<file path="config.mk">
export PLATFORM = asap7
export DESIGN_NAME = load_store_unit
export DESIGN_NICKNAME = d
export VERILOG_FILES = /design/src/rtl/load_store_unit_pkg.sv /design/src/rtl/lsu_lane_align.sv /design/src/rtl/load_store_unit.sv
export SDC_FILE = /design/constraint.sdc
export NUM_CORES = 1
export LEC_CHECK = 0
export BUFFER_PORTS_ARGS = -buffer_cell BUFx2_ASAP7_75t_R
export CAP_MARGIN = 20
export CORE_AREA = 1 1 15.4 15.6
export CORNER = TC
export CTS_CLUSTER_SIZE = 25
export DETAILED_ROUTE_END_ITERATION = 12
export DIE_AREA = 0 0 16.4 16.6
export PLACE_DENSITY = 0.65
export SKIP_CTS_REPAIR_TIMING = 1
export SLEW_MARGIN = 40
export SYNTH_ARGS = -nofsm -noshare
export SYNTH_HDL_FRONTEND = slang
export SYNTH_SLANG_ARGS = --single-unit
</file>
<file path="constraint.sdc">
# times in ps, capacitances in fF
create_clock -name clk -period 383 [get_ports clk]
set_input_delay 38.3 -clock clk [delete_from_list [all_inputs] [get_ports clk]]
set_output_delay 38.3 -clock clk [all_outputs]
set_load 1 [all_outputs]
</file>
<file path="src/rtl/load_store_unit_pkg.sv">
`timescale 1ns/1ps
`default_nettype none
// ============================================================================
// Module      : load_store_unit_pkg
// Description : Shared definitions for the load/store unit: access-size
//               encodings, FSM state enumeration and default memory depth.
// Revision    : 1.0 - initial release
// ============================================================================
package load_store_unit_pkg;

  // Default depth of the attached data memory, in 32-bit words.
  localparam int DEFAULT_MEM_WORDS = 32;

  // req_size encodings.
  localparam logic [1:0] SZ_BYTE    = 2'b00;
  localparam logic [1:0] SZ_HALF    = 2'b01;
  localparam logic [1:0] SZ_WORD    = 2'b10;
  localparam logic [1:0] SZ_ILLEGAL = 2'b11;

  typedef enum logic [2:0] {
    ST_IDLE = 3'd0,
    ST_RD   = 3'd1,
    ST_CAP  = 3'd2,
    ST_WR   = 3'd3,
    ST_RESP = 3'd4
  } lsu_state_e;

  // Returns 1 when an access of the given size is misaligned or illegal.
  function automatic logic size_align_err(input logic [1:0] size,
                                          input logic [1:0] offset);
    logic err;
    err = 1'b0;
    case (size)
      SZ_HALF: err = offset[0];
      SZ_WORD: err = (offset != 2'b00);
      SZ_BYTE: err = 1'b0;
      default: err = 1'b1;
    endcase
    return err;
  endfunction

endpackage
`default_nettype wire

</file>
<file path="src/rtl/lsu_lane_align.sv">
`timescale 1ns/1ps
`default_nettype none
// ============================================================================
// Module      : lsu_lane_align
// Description : Combinational little-endian lane handling for the LSU.
//               Extracts and sign/zero-extends the addressed byte/half of a
//               memory word for loads, and merges store data into the
//               addressed lane of a memory word for read-modify-write.
// Revision    : 1.0 - initial release
// Ports       : rdata_i      - word read from memory
//               wdata_i      - right-aligned store data
//               size_i       - access size encoding
//               offset_i     - byte offset within the word (addr[1:0])
//               unsigned_i   - zero-extend loads when 1
//               load_data_o  - extracted and extended load result
//               merge_data_o - rdata_i with the addressed lane replaced
// ============================================================================
module lsu_lane_align
  import load_store_unit_pkg::*;
(
  input  logic [31:0] rdata_i,
  input  logic [31:0] wdata_i,
  input  logic [1:0]  size_i,
  input  logic [1:0]  offset_i,
  input  logic        unsigned_i,
  output logic [31:0] load_data_o,
  output logic [31:0] merge_data_o
);

  logic [7:0]  byte_lane;
  logic [15:0] half_lane;
  logic [4:0]  bit_shift;

  always_comb begin
    bit_shift    = {offset_i, 3'b000};
    byte_lane    = rdata_i[bit_shift +: 8];
    half_lane    = offset_i[1] ? rdata_i[31:16] : rdata_i[15:0];
    load_data_o  = rdata_i;
    merge_data_o = rdata_i;

    case (size_i)
      SZ_BYTE: begin
        load_data_o = {{24{~unsigned_i & byte_lane[7]}}, byte_lane};
        merge_data_o[bit_shift +: 8] = wdata_i[7:0];
      end
      SZ_HALF: begin
        load_data_o = {{16{~unsigned_i & half_lane[15]}}, half_lane};
        if (offset_i[1]) begin
          merge_data_o[31:16] = wdata_i[15:0];
        end else begin
          merge_data_o[15:0] = wdata_i[15:0];
        end
      end
      default: begin
        load_data_o  = rdata_i;
        merge_data_o = wdata_i;
      end
    endcase
  end

endmodule
`default_nettype wire

</file>
<file path="src/rtl/load_store_unit.sv">
`timescale 1ns/1ps
`default_nettype none
// ============================================================================
// Module      : load_store_unit
// Description : Single-outstanding load/store unit in front of a word-wide
//               synchronous data memory. Supports byte, half and word
//               accesses; sub-word stores are done as read-modify-write.
// Revision    : 1.0 - initial release
// Ports       : clk, reset          - clock, synchronous active-high reset
//               req_valid/req_ready - request handshake
//               req_write, req_size, req_unsigned, req_addr, req_wdata
//                                   - request fields (latched on accept)
//               resp_valid/resp_rdata/resp_err
//                                   - one-cycle completion pulse
//               mem_read/mem_write/mem_addr/mem_wdata/mem_rdata
//                                   - data memory port (word indexed)
// ============================================================================
module load_store_unit
  import load_store_unit_pkg::*;
#(
  parameter int MEM_WORDS = DEFAULT_MEM_WORDS
) (
  input  logic        clk,
  input  logic        reset,
  input  logic        req_valid,
  output logic        req_ready,
  input  logic        req_write,
  input  logic [1:0]  req_size,
  input  logic        req_unsigned,
  input  logic [31:0] req_addr,
  input  logic [31:0] req_wdata,
  output logic        resp_valid,
  output logic [31:0] resp_rdata,
  output logic        resp_err,
  output logic        mem_read,
  output logic        mem_write,
  output logic [31:0] mem_addr,
  output logic [31:0] mem_wdata,
  input  logic [31:0] mem_rdata
);

  lsu_state_e  state_q;
  logic        req_ready_q;
  logic        resp_valid_q;
  logic        resp_err_q;
  logic [31:0] resp_rdata_q;
  logic        mem_read_q;
  logic        mem_write_q;
  logic [31:0] mem_addr_q;
  // Doubles as the write buffer: holds req_wdata from acceptance and is
  // overwritten with the merged word in CAP for sub-word stores.
  logic [31:0] mem_wdata_q;

  // Latched request fields.
  logic        op_write_q;
  logic [1:0]  op_size_q;
  logic        op_unsigned_q;
  logic [1:0]  op_offset_q;

  logic        req_err;
  logic [31:0] load_data;
  logic [31:0] merge_data;

  always_comb begin
    req_err = size_align_err(req_size, req_addr[1:0]) |
              ({2'b00, req_addr[31:2]} >= 32'(MEM_WORDS));
  end

  lsu_lane_align u_lane_align (
    .rdata_i      (mem_rdata),
    .wdata_i      (mem_wdata_q),
    .size_i       (op_size_q),
    .offset_i     (op_offset_q),
    .unsigned_i   (op_unsigned_q),
    .load_data_o  (load_data),
    .merge_data_o (merge_data)
  );

  // Outputs are registered and updated together with the state transition,
  // so every strobe lines up exactly with the state that owns it.
  always_ff @(posedge clk) begin
    if (reset) begin
      state_q       <= ST_IDLE;
      req_ready_q   <= 1'b0;
      resp_valid_q  <= 1'b0;
      resp_err_q    <= 1'b0;
      resp_rdata_q  <= 32'd0;
      mem_read_q    <= 1'b0;
      mem_write_q   <= 1'b0;
      mem_addr_q    <= 32'd0;
      mem_wdata_q   <= 32'd0;
      op_write_q    <= 1'b0;
      op_size_q     <= SZ_BYTE;
      op_unsigned_q <= 1'b0;
      op_offset_q   <= 2'b00;
    end else begin
      mem_read_q   <= 1'b0;
      mem_write_q  <= 1'b0;
      resp_valid_q <= 1'b0;

      case (state_q)
        ST_IDLE: begin
          req_ready_q <= 1'b1;
          if (req_valid && req_ready_q) begin
            req_ready_q   <= 1'b0;
            op_write_q    <= req_write;
            op_size_q     <= req_size;
            op_unsigned_q <= req_unsigned;
            op_offset_q   <= req_addr[1:0];
            if (req_err) begin
              // Rejected: straight to the response, memory untouched.
              state_q      <= ST_RESP;
              resp_valid_q <= 1'b1;
              resp_err_q   <= 1'b1;
              resp_rdata_q <= 32'd0;
            end else begin
              mem_addr_q  <= {2'b00, req_addr[31:2]};
              mem_wdata_q <= req_wdata;
              if (req_write && (req_size == SZ_WORD)) begin
                state_q     <= ST_WR;
                mem_write_q <= 1'b1;
              end else begin
                state_q    <= ST_RD;
                mem_read_q <= 1'b1;
              end
            end
          end
        end

        // Memory samples mem_read on this edge; data is valid in CAP.
        ST_RD: begin
          state_q <= ST_CAP;
        end

        ST_CAP: begin
          if (op_write_q) begin
            state_q     <= ST_WR;
            mem_wdata_q <= merge_data;
            mem_write_q <= 1'b1;
          end else begin
            state_q      <= ST_RESP;
            resp_valid_q <= 1'b1;
            resp_err_q   <= 1'b0;
            resp_rdata_q <= load_data;
          end
        end

        ST_WR: begin
          state_q      <= ST_RESP;
          resp_valid_q <= 1'b1;
          resp_err_q   <= 1'b0;
          resp_rdata_q <= 32'd0;
        end

        ST_RESP: begin
          state_q     <= ST_IDLE;
          req_ready_q <= 1'b1;
        end

        default: begin
          state_q     <= ST_IDLE;
          req_ready_q <= 1'b0;
        end
      endcase
    end
  end

  assign req_ready  = req_ready_q;
  assign resp_valid = resp_valid_q;
  assign resp_err   = resp_err_q;
  assign resp_rdata = resp_rdata_q;
  assign mem_read   = mem_read_q;
  assign mem_write  = mem_write_q;
  assign mem_addr   = mem_addr_q;
  assign mem_wdata  = mem_wdata_q;

endmodule
`default_nettype wire

</file>
### Word-level counts from Yosys, hierarchy flattened

Index checks and enable logic that the tools add are counted.

| storage, ports and cells | value |
|---|---|
| register bits after elaboration | 108 |

| operators by class | value |
|---|---|
| bitwise logic cells | 7 |
| equality and inequality tests | 14 |
| reductions and logical operators | 15 |
| add/subtract/negate cells | 1 |
| multiplexer cells | 36 |
| shift-type cells | 3 |
| order comparisons | 1 |

Operators with widths:

| operator | count |
|---|---|
| two-way mux 32 bit | 6 |
| one-hot mux 32 bit (2 select lines) | 3 |
| one-hot mux 32 bit (3 select lines) | 1 |
| two-way mux 16 bit | 3 |
| bitwise mux 32 bit | 1 |
| variable shift 8 x 7 -> 32 bit (first input constant) | 1 |
| variable part select 32 x 6 -> 8 bit | 1 |
| variable part select 8 x 7 -> 32 bit | 1 |
| >= comparator 30 x 6 -> 1 bit (second input constant) | 1 |
| two-way mux 1 bit | 12 |
| one-hot mux 1 bit (3 select lines) | 4 |
| one-hot mux 3 bit (4 select lines) | 1 |
| != test 2 bit (second input constant) | 5 |
| two-way mux 3 bit | 3 |
| negator 5 -> 7 bit | 1 |
| equality test 3 x 2 -> 1 bit (second input constant) | 2 |
| AND reduction 6 bit | 1 |
| AND reduction 5 bit | 1 |
| equality test 2 x 1 -> 1 bit (second input constant) | 2 |
| logical NOT 2 bit | 2 |
| NOT 1 bit | 4 |
| AND reduction 4 bit | 1 |
| nonzero test 2 bit | 2 |
| OR reduction 4 bit | 1 |
| other kinds (15) | 17 |

### Longest topological paths before layout

Gate-level depths: netlist (run 1).

| logic depth | value |
|---|---|
| depth in word-level cells | 6 |
| mapped depth | 8 |
| depth with buffers taken out | 6 |

### Cells and area by module

A second synthesis (run 1) with hierarchy kept.

| unflattened totals | value |
|---|---|
| cells, all modules | 873 |
| area, all modules | 98.225 um^2 |

By module, submodules not included:

| module | cells each | sequential area each (um^2) | times used | area each (um^2) |
|---|---|---|---|---|
| load_store_unit | 614 | 31.493 | 1 | 71.996 |
| lsu_lane_align | 259 | 0.000 | 1 | 26.229 |

### Worst setup path after synthesis (run 1)

OpenSTA, ideal clock, no wires.

| path | value |
|---|---|
| path kind | reg2reg |
| from | reg state_q[2] |
| to | reg mem_wdata_q[3] (netlist: mem_wdata[3]) |
| data required time | 361.8 ps |
| path buffers | 2 |
| stages on the path, launching flop included | 9 |
| setup slack | 80.3 ps |
| data arrival time | 281.5 ps |
| period minus slack after synthesis | 302.7 ps |
| cells stage by stage | DFFHQNx1 NAND2x2 NOR2x1 BUFx2 BUFx2 AOI21x1 OR3x1 OR3x1 OAI21x1 |

| on the way | value |
|---|---|
| longest elaborated chain between the ends | 3 |

Ends and longest elaborated chain:

| what | RTL line | RTL |
|---|---|---|
| start: declaration | load_store_unit.sv:42 | `lsu_state_e state_q;` |
| start signal: assignment | load_store_unit.sv:83 | `state_q <= ST_IDLE;` |
| start signal: assignment | load_store_unit.sv:112 | `state_q <= ST_RESP;` |
| start signal: assignment | load_store_unit.sv:120 | `state_q <= ST_WR;` |
| equality test 3 x 2 -> 1 bit or logical NOT 3 bit (tied branches) | load_store_unit.sv:101 | `case (state_q)` |
| != test 3 x 1 -> 1 bit (no line) (tied with other cells) | -- |  |
| AND reduction 6 bit (no line) | -- |  |
| end signal: assignment | load_store_unit.sv:118 | `mem_wdata_q <= req_wdata;` |
| end signal: assignment | load_store_unit.sv:138 | `mem_wdata_q <= merge_data;` |
| end: declaration | load_store_unit.sv:52 | `logic [31:0] mem_wdata_q;` |

Several ways; a longest one is shown, not always the timed one.
A chain may end at the register's enable or synchronous reset.

### Final worst setup path (run 1)

| path | value |
|---|---|
| from | reg state_q[2] |
| to | reg mem_wdata_q[0] (netlist: mem_wdata[0]) |

Same word-level chain as after synthesis.

==> impl_summary.md, run 1 <==
Outcome
The run finished with clean final reports.

Global routing
The total overflow left after global routing is 0. The first global-routing pass estimated 3325 microns of wire. The number of global-route vias before repair is 6289.

Entering global routing, the biggest net connects 49 pins. In the global route stage, overall resource usage came out at 0.09811.

Timing
The worst slew slack as a fraction of its limit is 0.5989. The final critical-path setup slack is 50.64 ps. Setup total negative slack on the finished layout was measured at 0 ps. The count of pins over their slew limit is 0. The minimum hold slack is 1.732 ps. The achievable frequency is 3009 MHz.

Between clock sinks in the finished design, the worst skew comes to 5.041 ps. Setup repair after global routing left no endpoint under its margin. The pin slew with the least headroom to its limit is 128.3 ps. Setup violations remaining at the end of the flow were counted as 0. The minimum clock period is 332.4 ps. The final-report hold violation count came to 0. In the finished design, the share of the clock period the worst path needs comes to 0.8678.

Die
The top-level port count is 204. The floorplan step defined a die boundary enclosing 272.2 sq um. After floorplanning, the core was sized to cover 205.5 sq um.

The initial utilization of the core area, before any placement, comes to 0.3962. The die extent in x is 16.40 microns. After floorplanning, the core was divided into 53 placement rows. The vertical extent of the die is 16.60 microns.

Worst setup path
The slowest stage of the critical path is the DFFHQNx1_ASAP7_75t_R cell. The largest fanout of any net on the critical path is 9. STA classifies the critical path startpoint as a register. The family of cells with the greatest summed delay on the critical path is simple AND/OR/NAND/NOR gates.

The endpoint identified for the worst register-to-register timing path is mem_wdata[0]$_SDFFE_PP0P_. The combined buffer and inverter count along the critical path is 0. The worst flop-to-flop path startpoint is state_q[2]$_SDFFE_PP0P_. The worst setup path is captured at a register.

STA puts the critical path data required time at 440 ps. Setup slack on the worst reg-to-reg path comes out at 51 ps. Counting cells, the worst reg-to-reg path comes to 6. For this run, the slowest stage of the critical path takes 77 ps. The critical path class is register to register.

STA puts the critical path data arrival time at 390 ps. The critical path goes through NAND2x2 -> NOR2x1 -> AND4x1 -> OR4x1 -> NOR2x2 -> OA211x2.

Synthesis
After synthesis, the share of flip-flops with an asynchronous set or reset is 0. For this run, the number of Yosys warnings is 1. The post-synth design cell area is 81.44 sq um. The distinct cell type count after synthesis is 40. A synthesized cell averages 0.1236 sq um. The proportion of synthesized chip area in sequential cells is 0.3867. The flip-flop and latch count after synthesis is 108. Among all flip-flop cells after synthesis, the most frequent one is DFFHQNx1_ASAP7_75t_R. The cell count after synthesis is 659.

Clock tree
The total clock buffers created by CTS is 9. The later pin in the worst-skew pair is clocked with a latency of 69 ps. The clock passes through at most 2 buffers.

TritonCTS built the clock tree. The CTS clock-pin slew for the worst setup and hold paths is 34 ps. The clock root buffer is BUFx4_ASAP7_75t_R. The clock sink count is 108. The count of H-tree levels built during CTS is 3.

Routing
The routed design has 2247 microns of wire. The average detailed-routed wire length per instance is 2.326 microns. The count of nets left with antenna violations once routing finished came out at 0. For this block, wires on M2 add up to 812 microns. In the detailed route, the total length drawn on M3 is 1036 microns. The highest layer used for signal routing is M5. For this run, design rule violations remaining after detail routing come to 0. After the first detailed-routing iteration, the DRC count stood at 236. The via count normalized by instance count is 7.173. The first-pass iteration count of the detailed router is 3. The detailed-routed wire length on M4 is 248 microns. Summing over every cut layer, the via total after detailed routing is 6929.

Power
Summed over all cells, the static leakage comes to 93.23 nW. For this design the ratio of total power to cell area is 6603 mW/mm^2. The total power is 664.2 uW. Across the VDD grid, the largest voltage drop is 2217 uV.

Placement
The final estimated routing congestion in global placement is 0.5829. Including well taps, the total number of placed cells is 933. OpenSTA, run right after detailed placement, puts the worst setup slack at 37.80 ps. Once detailed placement completed, the half-perimeter wirelength came to 1749 microns.

The standard cell area after detailed placement is 96.62 sq um. Buffers placed on the I/O ports in this run total 201.

Worst hold path
The worst hold path startpoint is req_wdata[16]. The destination of the worst hold path is mem_wdata[16]$_SDFFE_PP0P_. The path class of the tightest hold or removal check is input pin to register. The worst hold path depth is 4.

Final layout
The finished cells cover 100.6 sq um. The share of final-layout standard cells stronger than drive strength 1 is 0.4116. Counting the fill cells in the layout gives 1118. The number of antenna diodes is 0. Leaving out fill and tap cells, the most frequent cells in the layout are 218 x BUFx2_ASAP7_75t_R, 120 x INVx1_ASAP7_75t_R, 108 x DFFHQNx1_ASAP7_75t_R. Leaving out fill and tap cells, the most frequent cell in the layout is BUFx2_ASAP7_75t_R. Measured on the finished design, the core utilization comes to 0.4894. The growth of design area from synthesis to finish is 23.52%. The number of non-filler instances in the completed layout is 966. The net total in the final layout is 958.

Job
Across the run, the number of max-cap violations was 0.
[per-layer routing]
layer,global-route usage,up-vias
M7,0,-
M6,0,0
M4,0.03445,140
M5,0.04718,0
M3,0.1817,475
M1,-,2679
M2,0.2196,3635
[how the worst max path moves through the flow]
| stage | slack, ps | startpoint | cells past startpoint | endpoint |
|---|---|---|---|---|
| floorplan | 80 | state_q[2]$_SDFFE_PP0P_ | 8 | mem_wdata[3]$_SDFFE_PP0P_ |
| global placement | 43 | req_addr[22] | 7 | mem_addr[0]$_SDFFE_PP0P_ |
| detailed placement | 38 | req_addr[28] | 7 | mem_addr[3]$_SDFFE_PP0P_ |
| CTS | 53 | state_q[2]$_SDFFE_PP0P_ | 6 | mem_wdata[6]$_SDFFE_PP0P_ |
| global route | 36 | state_q[2]$_SDFFE_PP0P_ | 6 | mem_wdata[1]$_SDFFE_PP0P_ |
| finish | 51 | state_q[2]$_SDFFE_PP0P_ | 6 | mem_wdata[0]$_SDFFE_PP0P_ |
[cells by family (layout without fill, tap and decap cells)]
kind of cell    Yosys count  after routing  share of synthesized area
buf+inv                 169            369                     0.1144
compound gates          192            192                     0.2864
flops                   108            108                     0.3867
other cells               1              2                  0.0005371
simple gates            189            189                     0.2120
[final cells by class]
cell class	count	area, sq um	share of cell area
well taps	106	3.091	0.03072
repair buffers	232	17.29	0.1719
clock buffers	11	1.560	0.01551
clock inverters	5	1.181	0.01174
flip-flops and latches	108	31.49	0.3130
inverters	121	5.307	0.05275
multi-input cells	381	40.59	0.4035
tie cells	2	0.08748	0.0008696
[worst reg2reg max path: cells and delay by family, from the launching register on]
family	cells	stage delay, ps
flops	1	77
compound gates	1	34
simple gates	5	209
[synthesized netlist by cell type, types with 2 or more instances]
| library cell | number | area, sq um |
|---|---|---|
| OA211x2_ASAP7_75t_R | 44 | 5.132 |
| AND3x1_ASAP7_75t_R | 40 | 3.499 |
| AO221x1_ASAP7_75t_R | 18 | 2.624 |
| OR5x1_ASAP7_75t_R | 2 | 0.2333 |
| AO222x2_ASAP7_75t_R | 7 | 1.225 |
| AND2x2_ASAP7_75t_R | 22 | 1.925 |
| AND4x1_ASAP7_75t_R | 2 | 0.2041 |
| AO22x1_ASAP7_75t_R | 21 | 2.756 |
| AOI211x1_ASAP7_75t_R | 10 | 1.750 |
| INVx1_ASAP7_75t_R | 121 | 5.293 |
| NOR2x2_ASAP7_75t_R | 2 | 0.2916 |
| OR2x4_ASAP7_75t_R | 2 | 0.2333 |
| NOR3x1_ASAP7_75t_R | 2 | 0.3208 |
| OR3x1_ASAP7_75t_R | 30 | 2.624 |
| OA21x2_ASAP7_75t_R | 16 | 1.633 |
| BUFx2_ASAP7_75t_R | 34 | 2.479 |
| AO32x1_ASAP7_75t_R | 24 | 2.799 |
| OR4x1_ASAP7_75t_R | 7 | 0.7144 |
| OR2x2_ASAP7_75t_R | 4 | 0.3499 |
| BUFx6f_ASAP7_75t_R | 2 | 0.2916 |
| AO21x1_ASAP7_75t_R | 31 | 2.712 |
| NOR2x1_ASAP7_75t_R | 21 | 1.837 |
| AOI21x1_ASAP7_75t_R | 13 | 1.516 |
| OAI21x1_ASAP7_75t_R | 4 | 0.4666 |
| DFFHQNx1_ASAP7_75t_R | 108 | 31.49 |
| BUFx3_ASAP7_75t_R | 10 | 0.8748 |
| NAND2x1_ASAP7_75t_R | 49 | 4.287 |
[where the power goes]
group	switching (mW)	internal (mW)
combinational	0.0563	0.0515
clock	0.125	0.0890
sequential	0.00450	0.338
total	0.186	0.478
[state kept, by name, summed over array words and instances (netlist names)]
register and count:
mem_wdata 32, resp_rdata 32, mem_addr 30, state_q 3, op_offset_q 2, op_size_q 2, mem_read 1, mem_write 1
op_unsigned_q 1, op_write_q 1, req_ready 1, resp_err 1, resp_valid 1
(Power assumes the default switching activity.)
==> inputs of run 2 (changes only) <==
--- a/config.mk
+++ b/config.mk
@@ -7,14 +7,15 @@
 export LEC_CHECK = 0
 export BUFFER_PORTS_ARGS = -buffer_cell BUFx2_ASAP7_75t_R
 export CAP_MARGIN = 20
-export CORE_AREA = 1 1 15.4 15.6
+export CORE_AREA = 1 1 16.8 17
 export CORNER = TC
 export CTS_CLUSTER_SIZE = 25
 export DETAILED_ROUTE_END_ITERATION = 12
-export DIE_AREA = 0 0 16.4 16.6
-export PLACE_DENSITY = 0.65
+export DIE_AREA = 0 0 17.8 18
 export SKIP_CTS_REPAIR_TIMING = 1
 export SLEW_MARGIN = 40
 export SYNTH_ARGS = -nofsm -noshare
 export SYNTH_HDL_FRONTEND = slang
+export SYNTH_HIERARCHICAL = 1
+export SYNTH_MINIMUM_KEEP_SIZE = 0
 export SYNTH_SLANG_ARGS = --single-unit
==> run 2 against run 1 <==
Critical path depth increased by 3. Final cell count increased by 20%. Via count increased by 21%. Design area increased by 15%. Non-clock buffer count decreased by 6. Combinational power increased by 47%. Clock power decreased by 4%. Power increased by 5.1%. Maximum frequency decreased by 2.8%. Worst hold slack improved by 6.8 ps. Register-to-register slack got worse by 9 ps. Critical path type unchanged. Highest routed layer unchanged.
==> impl_summary.md, run 2 <==
Clock tree
The total clock buffers created by CTS is 9. The CTS clock-pin slew for the worst setup and hold paths is 40 ps. The TritonCTS clock tree is done. The tree built by TritonCTS fans out to 108 sinks.

In this run the number of H-tree levels came out at 3. The buffer depth of the longest clock path is 2. The clock root buffer is BUFx4_ASAP7_75t_R.

For the worst-skew pair, the clock arrives at the later sink with an insertion delay of 71 ps.

Placement
The total of buffers placed on input and output ports is 201. The estimated wirelength of the detail-placed design is 2005 microns. OpenSTA, run right after detailed placement, puts the worst setup slack at 45.76 ps. Once placement completed, the tool counted placed cells totaling 1134. The final estimated routing congestion in global placement is 0.5774.

Die
The die covers 320.4 sq um. The core outline area is 246.9 sq um. The vertical extent of the die is 18 microns. Pin placement for this block handled 204 I/O pins.

The initial standard-cell utilization of the core is 0.3978. The die extent in x is 17.80 microns. The number of placement rows is 58.

Timing
The minimum hold slack is 8.526 ps. The count of pins over their slew limit is 0. Setup repair after global routing left no endpoint under its margin. The worst slew slack as a fraction of its limit is 0.4472. The achievable frequency is 2925 MHz. Setup violations remaining at the end of the flow were counted as 0.

The routed design could run at a clock period as short as 341.8 ps. At the pin with the least slew margin, the transition time is 176.9 ps. The clock skew is 6.959 ps.

In the finished design, the share of the clock period the worst path needs comes to 0.8925. The final-report hold violation count came to 0. The final critical-path setup slack is 41.16 ps.

In the final timing run, aggregate negative setup slack is 0 ps.

Routing
The count of nets left with antenna violations once routing finished came out at 0. After detailed routing, the average wire length per cell comes to 2.361 microns. For this block, the via count after detailed routing is 8373. In the routed layout, each cell is associated on average with a via count of 7.231. After detailed routing, the total wire length is 2734 microns. The first-pass iteration count of the detailed router is 4. In this run, the number of DRC markers left after iteration 0 of detailed routing was 223. The number of remaining DRC errors is 0.

Power
The maximum ir drop on the vdd rail is 1814 uV. The internal portion of the total power is 474.1 uW. The share of total power dissipated in combinational logic is 0.227. The total power is 698.4 uW. The analysis attributes to cell leakage a power of 114.1 nW. Of the total power, the share spent switching nets is 0.3211.

The power per cell area is 6014 mW/mm^2. The share of total power in sequential cells is 0.479. Summed over all nets, the switching power comes to 224.2 uW. The clock network fraction of design power is 0.294.

Worst hold path
The worst hold path depth is 3. The worst hold path class is input pin to register.

Worst setup path
The data arrival time of the critical path is 401 ps. STA classifies the critical path startpoint as a register. The required time reported for the critical path endpoint is 443 ps. Counting cells, the worst reg-to-reg path comes to 9.

The worst setup path is captured at a register. The largest fanout of any net on the critical path is 33. The critical path class is register to register.

Synthesis
The post-synthesis async set-or-reset flop share is 0. Yosys printed 33 warnings. In the synthesized netlist the dominant register cell turns out to be DFFHQNx1_ASAP7_75t_R. Counting flops and latches in the post-synthesis netlist gives 108. The proportion of synthesized chip area in sequential cells is 0.3206. The commonest cells after synthesis are 150 x AO21x1_ASAP7_75t_R, 125 x AND3x1_ASAP7_75t_R, 115 x INVx1_ASAP7_75t_R. The synthesized design spends more area on one cell type than any other, namely DFFHQNx1_ASAP7_75t_R.

The distinct cell type count after synthesis is 32. Each instance of the synthesized netlist takes up on average 0.1125 sq um. The cell with the most instances after synthesis is AO21x1_ASAP7_75t_R. The share of synthesized area in the top cell type comes to 0.3206. The post-synth design cell area is 98.23 sq um. Counting every instance in the synthesized netlist gives 873. Yosys attributes the largest share of cell area to DFFHQNx1_ASAP7_75t_R 32%, AO21x1_ASAP7_75t_R 13%, AND3x1_ASAP7_75t_R 11%.

Final layout
The repair_antennas step left the layout with diodes totalling 0. The share of final-layout standard cells stronger than drive strength 1 is 0.4069. The growth of design area from synthesis to finish is 18.24%. The most frequent standard cell in the layout excluding fill and tap cells is BUFx2_ASAP7_75t_R. The net total in the final layout is 1140.

The fill cell instance count of the final layout is 1404. Leaving out fill and tap cells, the most frequent cells in the layout are 206 x BUFx2_ASAP7_75t_R, 150 x AO21x1_ASAP7_75t_R, 125 x AND3x1_ASAP7_75t_R. The finished layout holds 1158 standard cells, fillers aside.

Global routing
The pin count of the biggest net entering global routing is 72. The number of global-route vias before repair is 7657. The first global-routing pass estimated 4065 microns of wire.

For this run, the total global-route usage over all layers was measured as 0.09918. After global routing the overflow that remains totals 0.

Job
The tool flagged a number of max-cap violations equal to 0.

Outcome
The flow ran to the end, and the final reports show no timing, DRC or antenna violations.
-- run 2: cell count changes in the layout (fill, tap and decap cells not counted), sizes merged, moves of 12 or more --
cell | previous run | this run
AND2 | 22 | 70
AND3 | 41 | 125
AO21 | 32 | 180
AO22 | 21 | 9
AO222 | 7 | 30
AO32 | 24 | 4
AOI21 | 13 | 1
NAND2 | 50 | 13
NOR2 | 23 | 70
OA211 | 44 | 13
OR3 | 31 | 6
-- run 2: per-stage QoR --
step,util,cell area (sq um)
floorplan,-,98.27
global placement,0.4543,112.2
detailed placement,0.4543,112.2
global route,0.4704,116.1
CTS,0.4660,115.1
finish,0.4704,116.1
-- run 2: kinds of logic (layout without fill, tap and decap cells) --
kind of cell,after synthesis,after routing,synth area share
AOI/OAI and AO/OA,272,272,0.2940
and+or+nand+nor,301,301,0.2721
DFF,108,108,0.3206
other,1,2,0.0004453
buffers and inverters,191,359,0.1128
-- run 2: cell type report --
class	instances	area [sq um]	share of cell area
multi-input cells	573	55.61	0.4788
flip-flops and latches	108	31.49	0.2712
clock buffers	9	0.9185	0.007909
well taps	116	3.383	0.02912
clock inverters	7	1.968	0.01695
inverters	117	5.161	0.04444
tie cells	2	0.08748	0.0007532
repair buffers	226	17.53	0.1509
-- run 2: worst paths after layout --
kind / startpoint / end / slack, ps
setup / recovery: op_offset_q[1]$_SDFFE_PP0P_ / mem_wdata[13]$_SDFFE_PP0P_ / 41
hold / removal: req_addr[2] / mem_addr[0]$_SDFFE_PP0P_ / 9
hold reg to reg: mem_addr[28]$_SDFFE_PP0P_ / mem_addr[28]$_SDFFE_PP0P_ / 58
setup reg to reg: op_offset_q[1]$_SDFFE_PP0P_ / mem_wdata[13]$_SDFFE_PP0P_ / 41
-- run 2: worst max-delay path: stages, from the launching register on --
cell,delay [ps]
DFFHQNx1_ASAP7_75t_R,55
INVx1_ASAP7_75t_R,25
INVx2_ASAP7_75t_R,48
NAND2x1_ASAP7_75t_R,56
AO21x1_ASAP7_75t_R,28
AO221x1_ASAP7_75t_R,29
AND2x2_ASAP7_75t_R,21
AO21x1_ASAP7_75t_R,16
AND3x1_ASAP7_75t_R,25
AO21x2_ASAP7_75t_R,17
-- run 2: metal layers --
| metal | up-vias | wire length [microns] | track usage |
|---|---|---|---|
| M6 | 0 | 0 | 0 |
| M5 | 0 | 100 | 0.02703 |
| M4 | 104 | 323 | 0.04810 |
| M2 | 4427 | 1066 | 0.2247 |
| M7 | - | 0 | 0 |
| M3 | 525 | 1244 | 0.1871 |
| M1 | 3317 | - | - |
-- run 2: power by group through the flow --
stage               registers [mW]  logic, mW  clock network [mW]
floorplan                    0.350      0.125                   0
global placement             0.350      0.155                   0
detailed placement           0.350      0.155                   0
CTS                          0.335      0.155               0.208
global route                 0.335      0.165               0.217
finish                       0.335      0.159               0.205
==> inputs of run 3 (changes only) <==
--- a/config.mk
+++ b/config.mk
@@ -7,15 +7,14 @@
 export LEC_CHECK = 0
 export BUFFER_PORTS_ARGS = -buffer_cell BUFx2_ASAP7_75t_R
 export CAP_MARGIN = 20
-export CORE_AREA = 1 1 16.8 17
+export CORE_AREA = 1 1 18.2 13.3
 export CORNER = TC
 export CTS_CLUSTER_SIZE = 25
 export DETAILED_ROUTE_END_ITERATION = 12
-export DIE_AREA = 0 0 17.8 18
+export DIE_AREA = 0 0 19.2 14.3
+export PLACE_DENSITY = 0.65
 export SKIP_CTS_REPAIR_TIMING = 1
 export SLEW_MARGIN = 40
 export SYNTH_ARGS = -nofsm -noshare
 export SYNTH_HDL_FRONTEND = slang
-export SYNTH_HIERARCHICAL = 1
-export SYNTH_MINIMUM_KEEP_SIZE = 0
 export SYNTH_SLANG_ARGS = --single-unit
==> run 3 against run 2 <==
Power shrank 5.9%. Design area fell by 14%. Global-route usage shrank 0.18 points. Register-to-register slack gained 10 ps. Flip-flop and latch count unchanged. Sequential power is 2% higher. Largest cell class unchanged.
==> impl_summary.md, run 3 (synthesis results as in run 1) <==
Final layout
The share of final-layout standard cells stronger than drive strength 1 is 0.4075. The area growth from synthesis to layout is 22.09%. The total area of sequential cells is 31.49 sq um.

The net total in the final layout is 952. In the final layout, the multi-input gates occupy 40.59 sq um. 0 antenna diodes ended up in the layout. The post-layout utilization of the core is 0.4766. The layout has 1125 filler cells.

The library cells used most frequently in the layout, excluding fill and tap cells, are 213 x BUFx2_ASAP7_75t_R, 120 x INVx1_ASAP7_75t_R, 108 x DFFHQNx1_ASAP7_75t_R. The most frequent standard cell in the layout excluding fill and tap cells is BUFx2_ASAP7_75t_R.

Timing
The count of pins over their slew limit is 0. For the finished layout, the period the worst path requires is 331.5 ps. Setup repair after global routing left no endpoint under its margin. The number of setup violations in the final report is 0. In this run the tightest slew margin relative to its limit is 0.5917. In the finished design, the share of the clock period the worst path needs comes to 0.8656. In the final timing run, aggregate negative setup slack is 0 ps. The final-report hold violation count was 0. For the pin with the worst max-slew slack, the measured transition is 130.6 ps.

Timing would allow up to 3017 MHz. Hold timing on the final database bottoms out at a slack of 2.785 ps. The clock skew is 5.183 ps.

Worst setup path
The worst setup path is launched from a register. The critical-path cell with the highest stage delay is DFFHQNx1_ASAP7_75t_R. STA classifies the critical path endpoint as a register. The combined buffer and inverter count along the critical path is 0. The peak per-stage delay on the critical path is 77 ps.

Broken down by cell family, the worst path's largest delay share belongs to simple AND/OR/NAND/NOR gates. By startpoint and endpoint, the worst setup path is classified as register to register. STA puts the critical path data required time at 439 ps. The signal on the critical path passes through NAND2x2 -> NOR2x1 -> AND4x1 -> OR4x1 -> NOR2x2 -> OA211x2. The largest fanout of any net on the critical path is 9. The data arrival time of the critical path is 388 ps.

Routing
The average detailed-routed wire length per instance is 2.405 microns. The detail route stage leaves a number of antenna-violating nets equal to 0. The via total after detailed routing is 7102.

The first detailed-routing pass ran for 4 iterations. The final wirelength is 2270 microns. After detailed routing, the number of vias per cell comes to 7.523. After detailed routing, the number of remaining DRC violations is 0. The DRC marker count from the first detailed-route iteration is 256.

Clock tree
At the later pin of the worst-skew pair, clock insertion delay measures 68 ps. TritonCTS built the clock tree. The buffer depth of the longest clock path is 2. The CTS clock-pin slew for the worst setup and hold paths is 32 ps. The clock tree synthesis step divided the H-tree into 3 levels. Counting every sink on the clock net gives 108. The tree is rooted in a BUFx4_ASAP7_75t_R. The total clock buffers created by CTS is 9.

Die
After floorplanning, the core was divided into 45 placement rows. The top-level port count is 204. The vertical extent of the die is 14.30 microns. From left edge to right edge, the die measures 19.20 microns. The die area is 274.6 sq um. The initial utilization of the core area, before any placement, comes to 0.3904. After floorplanning, the core was sized to cover 208.6 sq um.

Global routing
The wire length of the first global-routing pass is 3327 microns. Entering global routing, the biggest net connects 50 pins. The overall routing resource usage is 0.09741. The number of global-route vias before repair was 6000. The leftover overflow at the end of global routing is 0.

Power
Of the total power, combinational logic draws 0.162. The share of total power dissipated in the clock network is 0.317. The design draws 656.9 uW. The power dissipated by switching net loads is 179.3 uW. Dividing total power by cell area gives a power density of 6607 mW/mm^2. The maximum ir drop on the vdd rail is 2434 uV.

The switching part of the total is 0.2730. The total leakage power is 92.78 nW. The internal power of the cells totals 477.5 uW. The share of total power in sequential cells is 0.522.

Placement
The total of buffers placed on input and output ports is 201. At the end of routability-driven placement, the weighted congestion stood at 0.5695. Summed over all nets, the half-perimeter wirelength after detailed placement is 1788 microns.

Outcome
The flow ran to the end, and the final reports show no timing, DRC or antenna violations.

Job
The tool flagged a number of max-cap violations equal to 0.

Worst hold path
The worst hold path class is input pin to register.
==> run 3: metal layers <==
layer / routed length (microns) / GRT usage / vias up
M3: 874 / 0.1510 / 670
M5: 82 / 0.02569 / 0
M1: - / - / 2667
M7: 0 / 0 / -
M6: 0 / 0 / 0
M2: 938 / 0.2577 / 3658
M4: 375 / 0.04858 / 107
==> run 3: power groups by stage <==
stage	clock [mW]	sequential (mW)	combinational (mW)
2_1_floorplan	0	0.356	0.0714
3_3_place_gp	0	0.358	0.104
3_5_place_dp	0	0.358	0.103
4_1_cts	0.210	0.343	0.104
5_1_grt	0.218	0.343	0.111
6_report	0.208	0.343	0.106
==> run 3: cell type report <==
class,instances,share of cell area
clock buffer,12,0.01642
tap,90,0.02639
sequential,108,0.3167
multi-input combinational,381,0.4082
inverter,121,0.05337
timing repair buffer,226,0.1695
tie,2,0.0008798
clock inverter,4,0.008504
==> run 3: final timing paths <==
kind | cells past startpoint | slack (ps) | to | startpoint
max reg2reg | 6 | 51 | mem_wdata[4]$_SDFFE_PP0P_ | state_q[2]$_SDFFE_PP0P_
min | 4 | 3 | mem_wdata[21]$_SDFFE_PP0P_ | req_wdata[21]
min reg2reg | 2 | 58 | mem_addr[19]$_SDFFE_PP0P_ | mem_addr[19]$_SDFFE_PP0P_
max | 6 | 51 | mem_wdata[4]$_SDFFE_PP0P_ | state_q[2]$_SDFFE_PP0P_
==> run 3: per-stage QoR <==
| stage | area, sq um | setup WS (ps) | cells |
|---|---|---|---|
| 6_report | 99.44 | 51.49 | 944 |
| 5_1_grt | 99.44 | 41.43 | 944 |
| 3_5_place_dp | 96.16 | 40.84 | 917 |
| 2_1_floorplan | 81.49 | 80.28 | 660 |
| 3_3_place_gp | 96.16 | 42.94 | 917 |
| 4_1_cts | 98.63 | 55.70 | 933 |
==> run 3: tightest hold or removal path, stage by stage <==
cell	delay [ps]
BUFx2_ASAP7_75t_R	15
NOR2x1_ASAP7_75t_R	9
OR3x1_ASAP7_75t_R	16
AOI21x1_ASAP7_75t_R	9
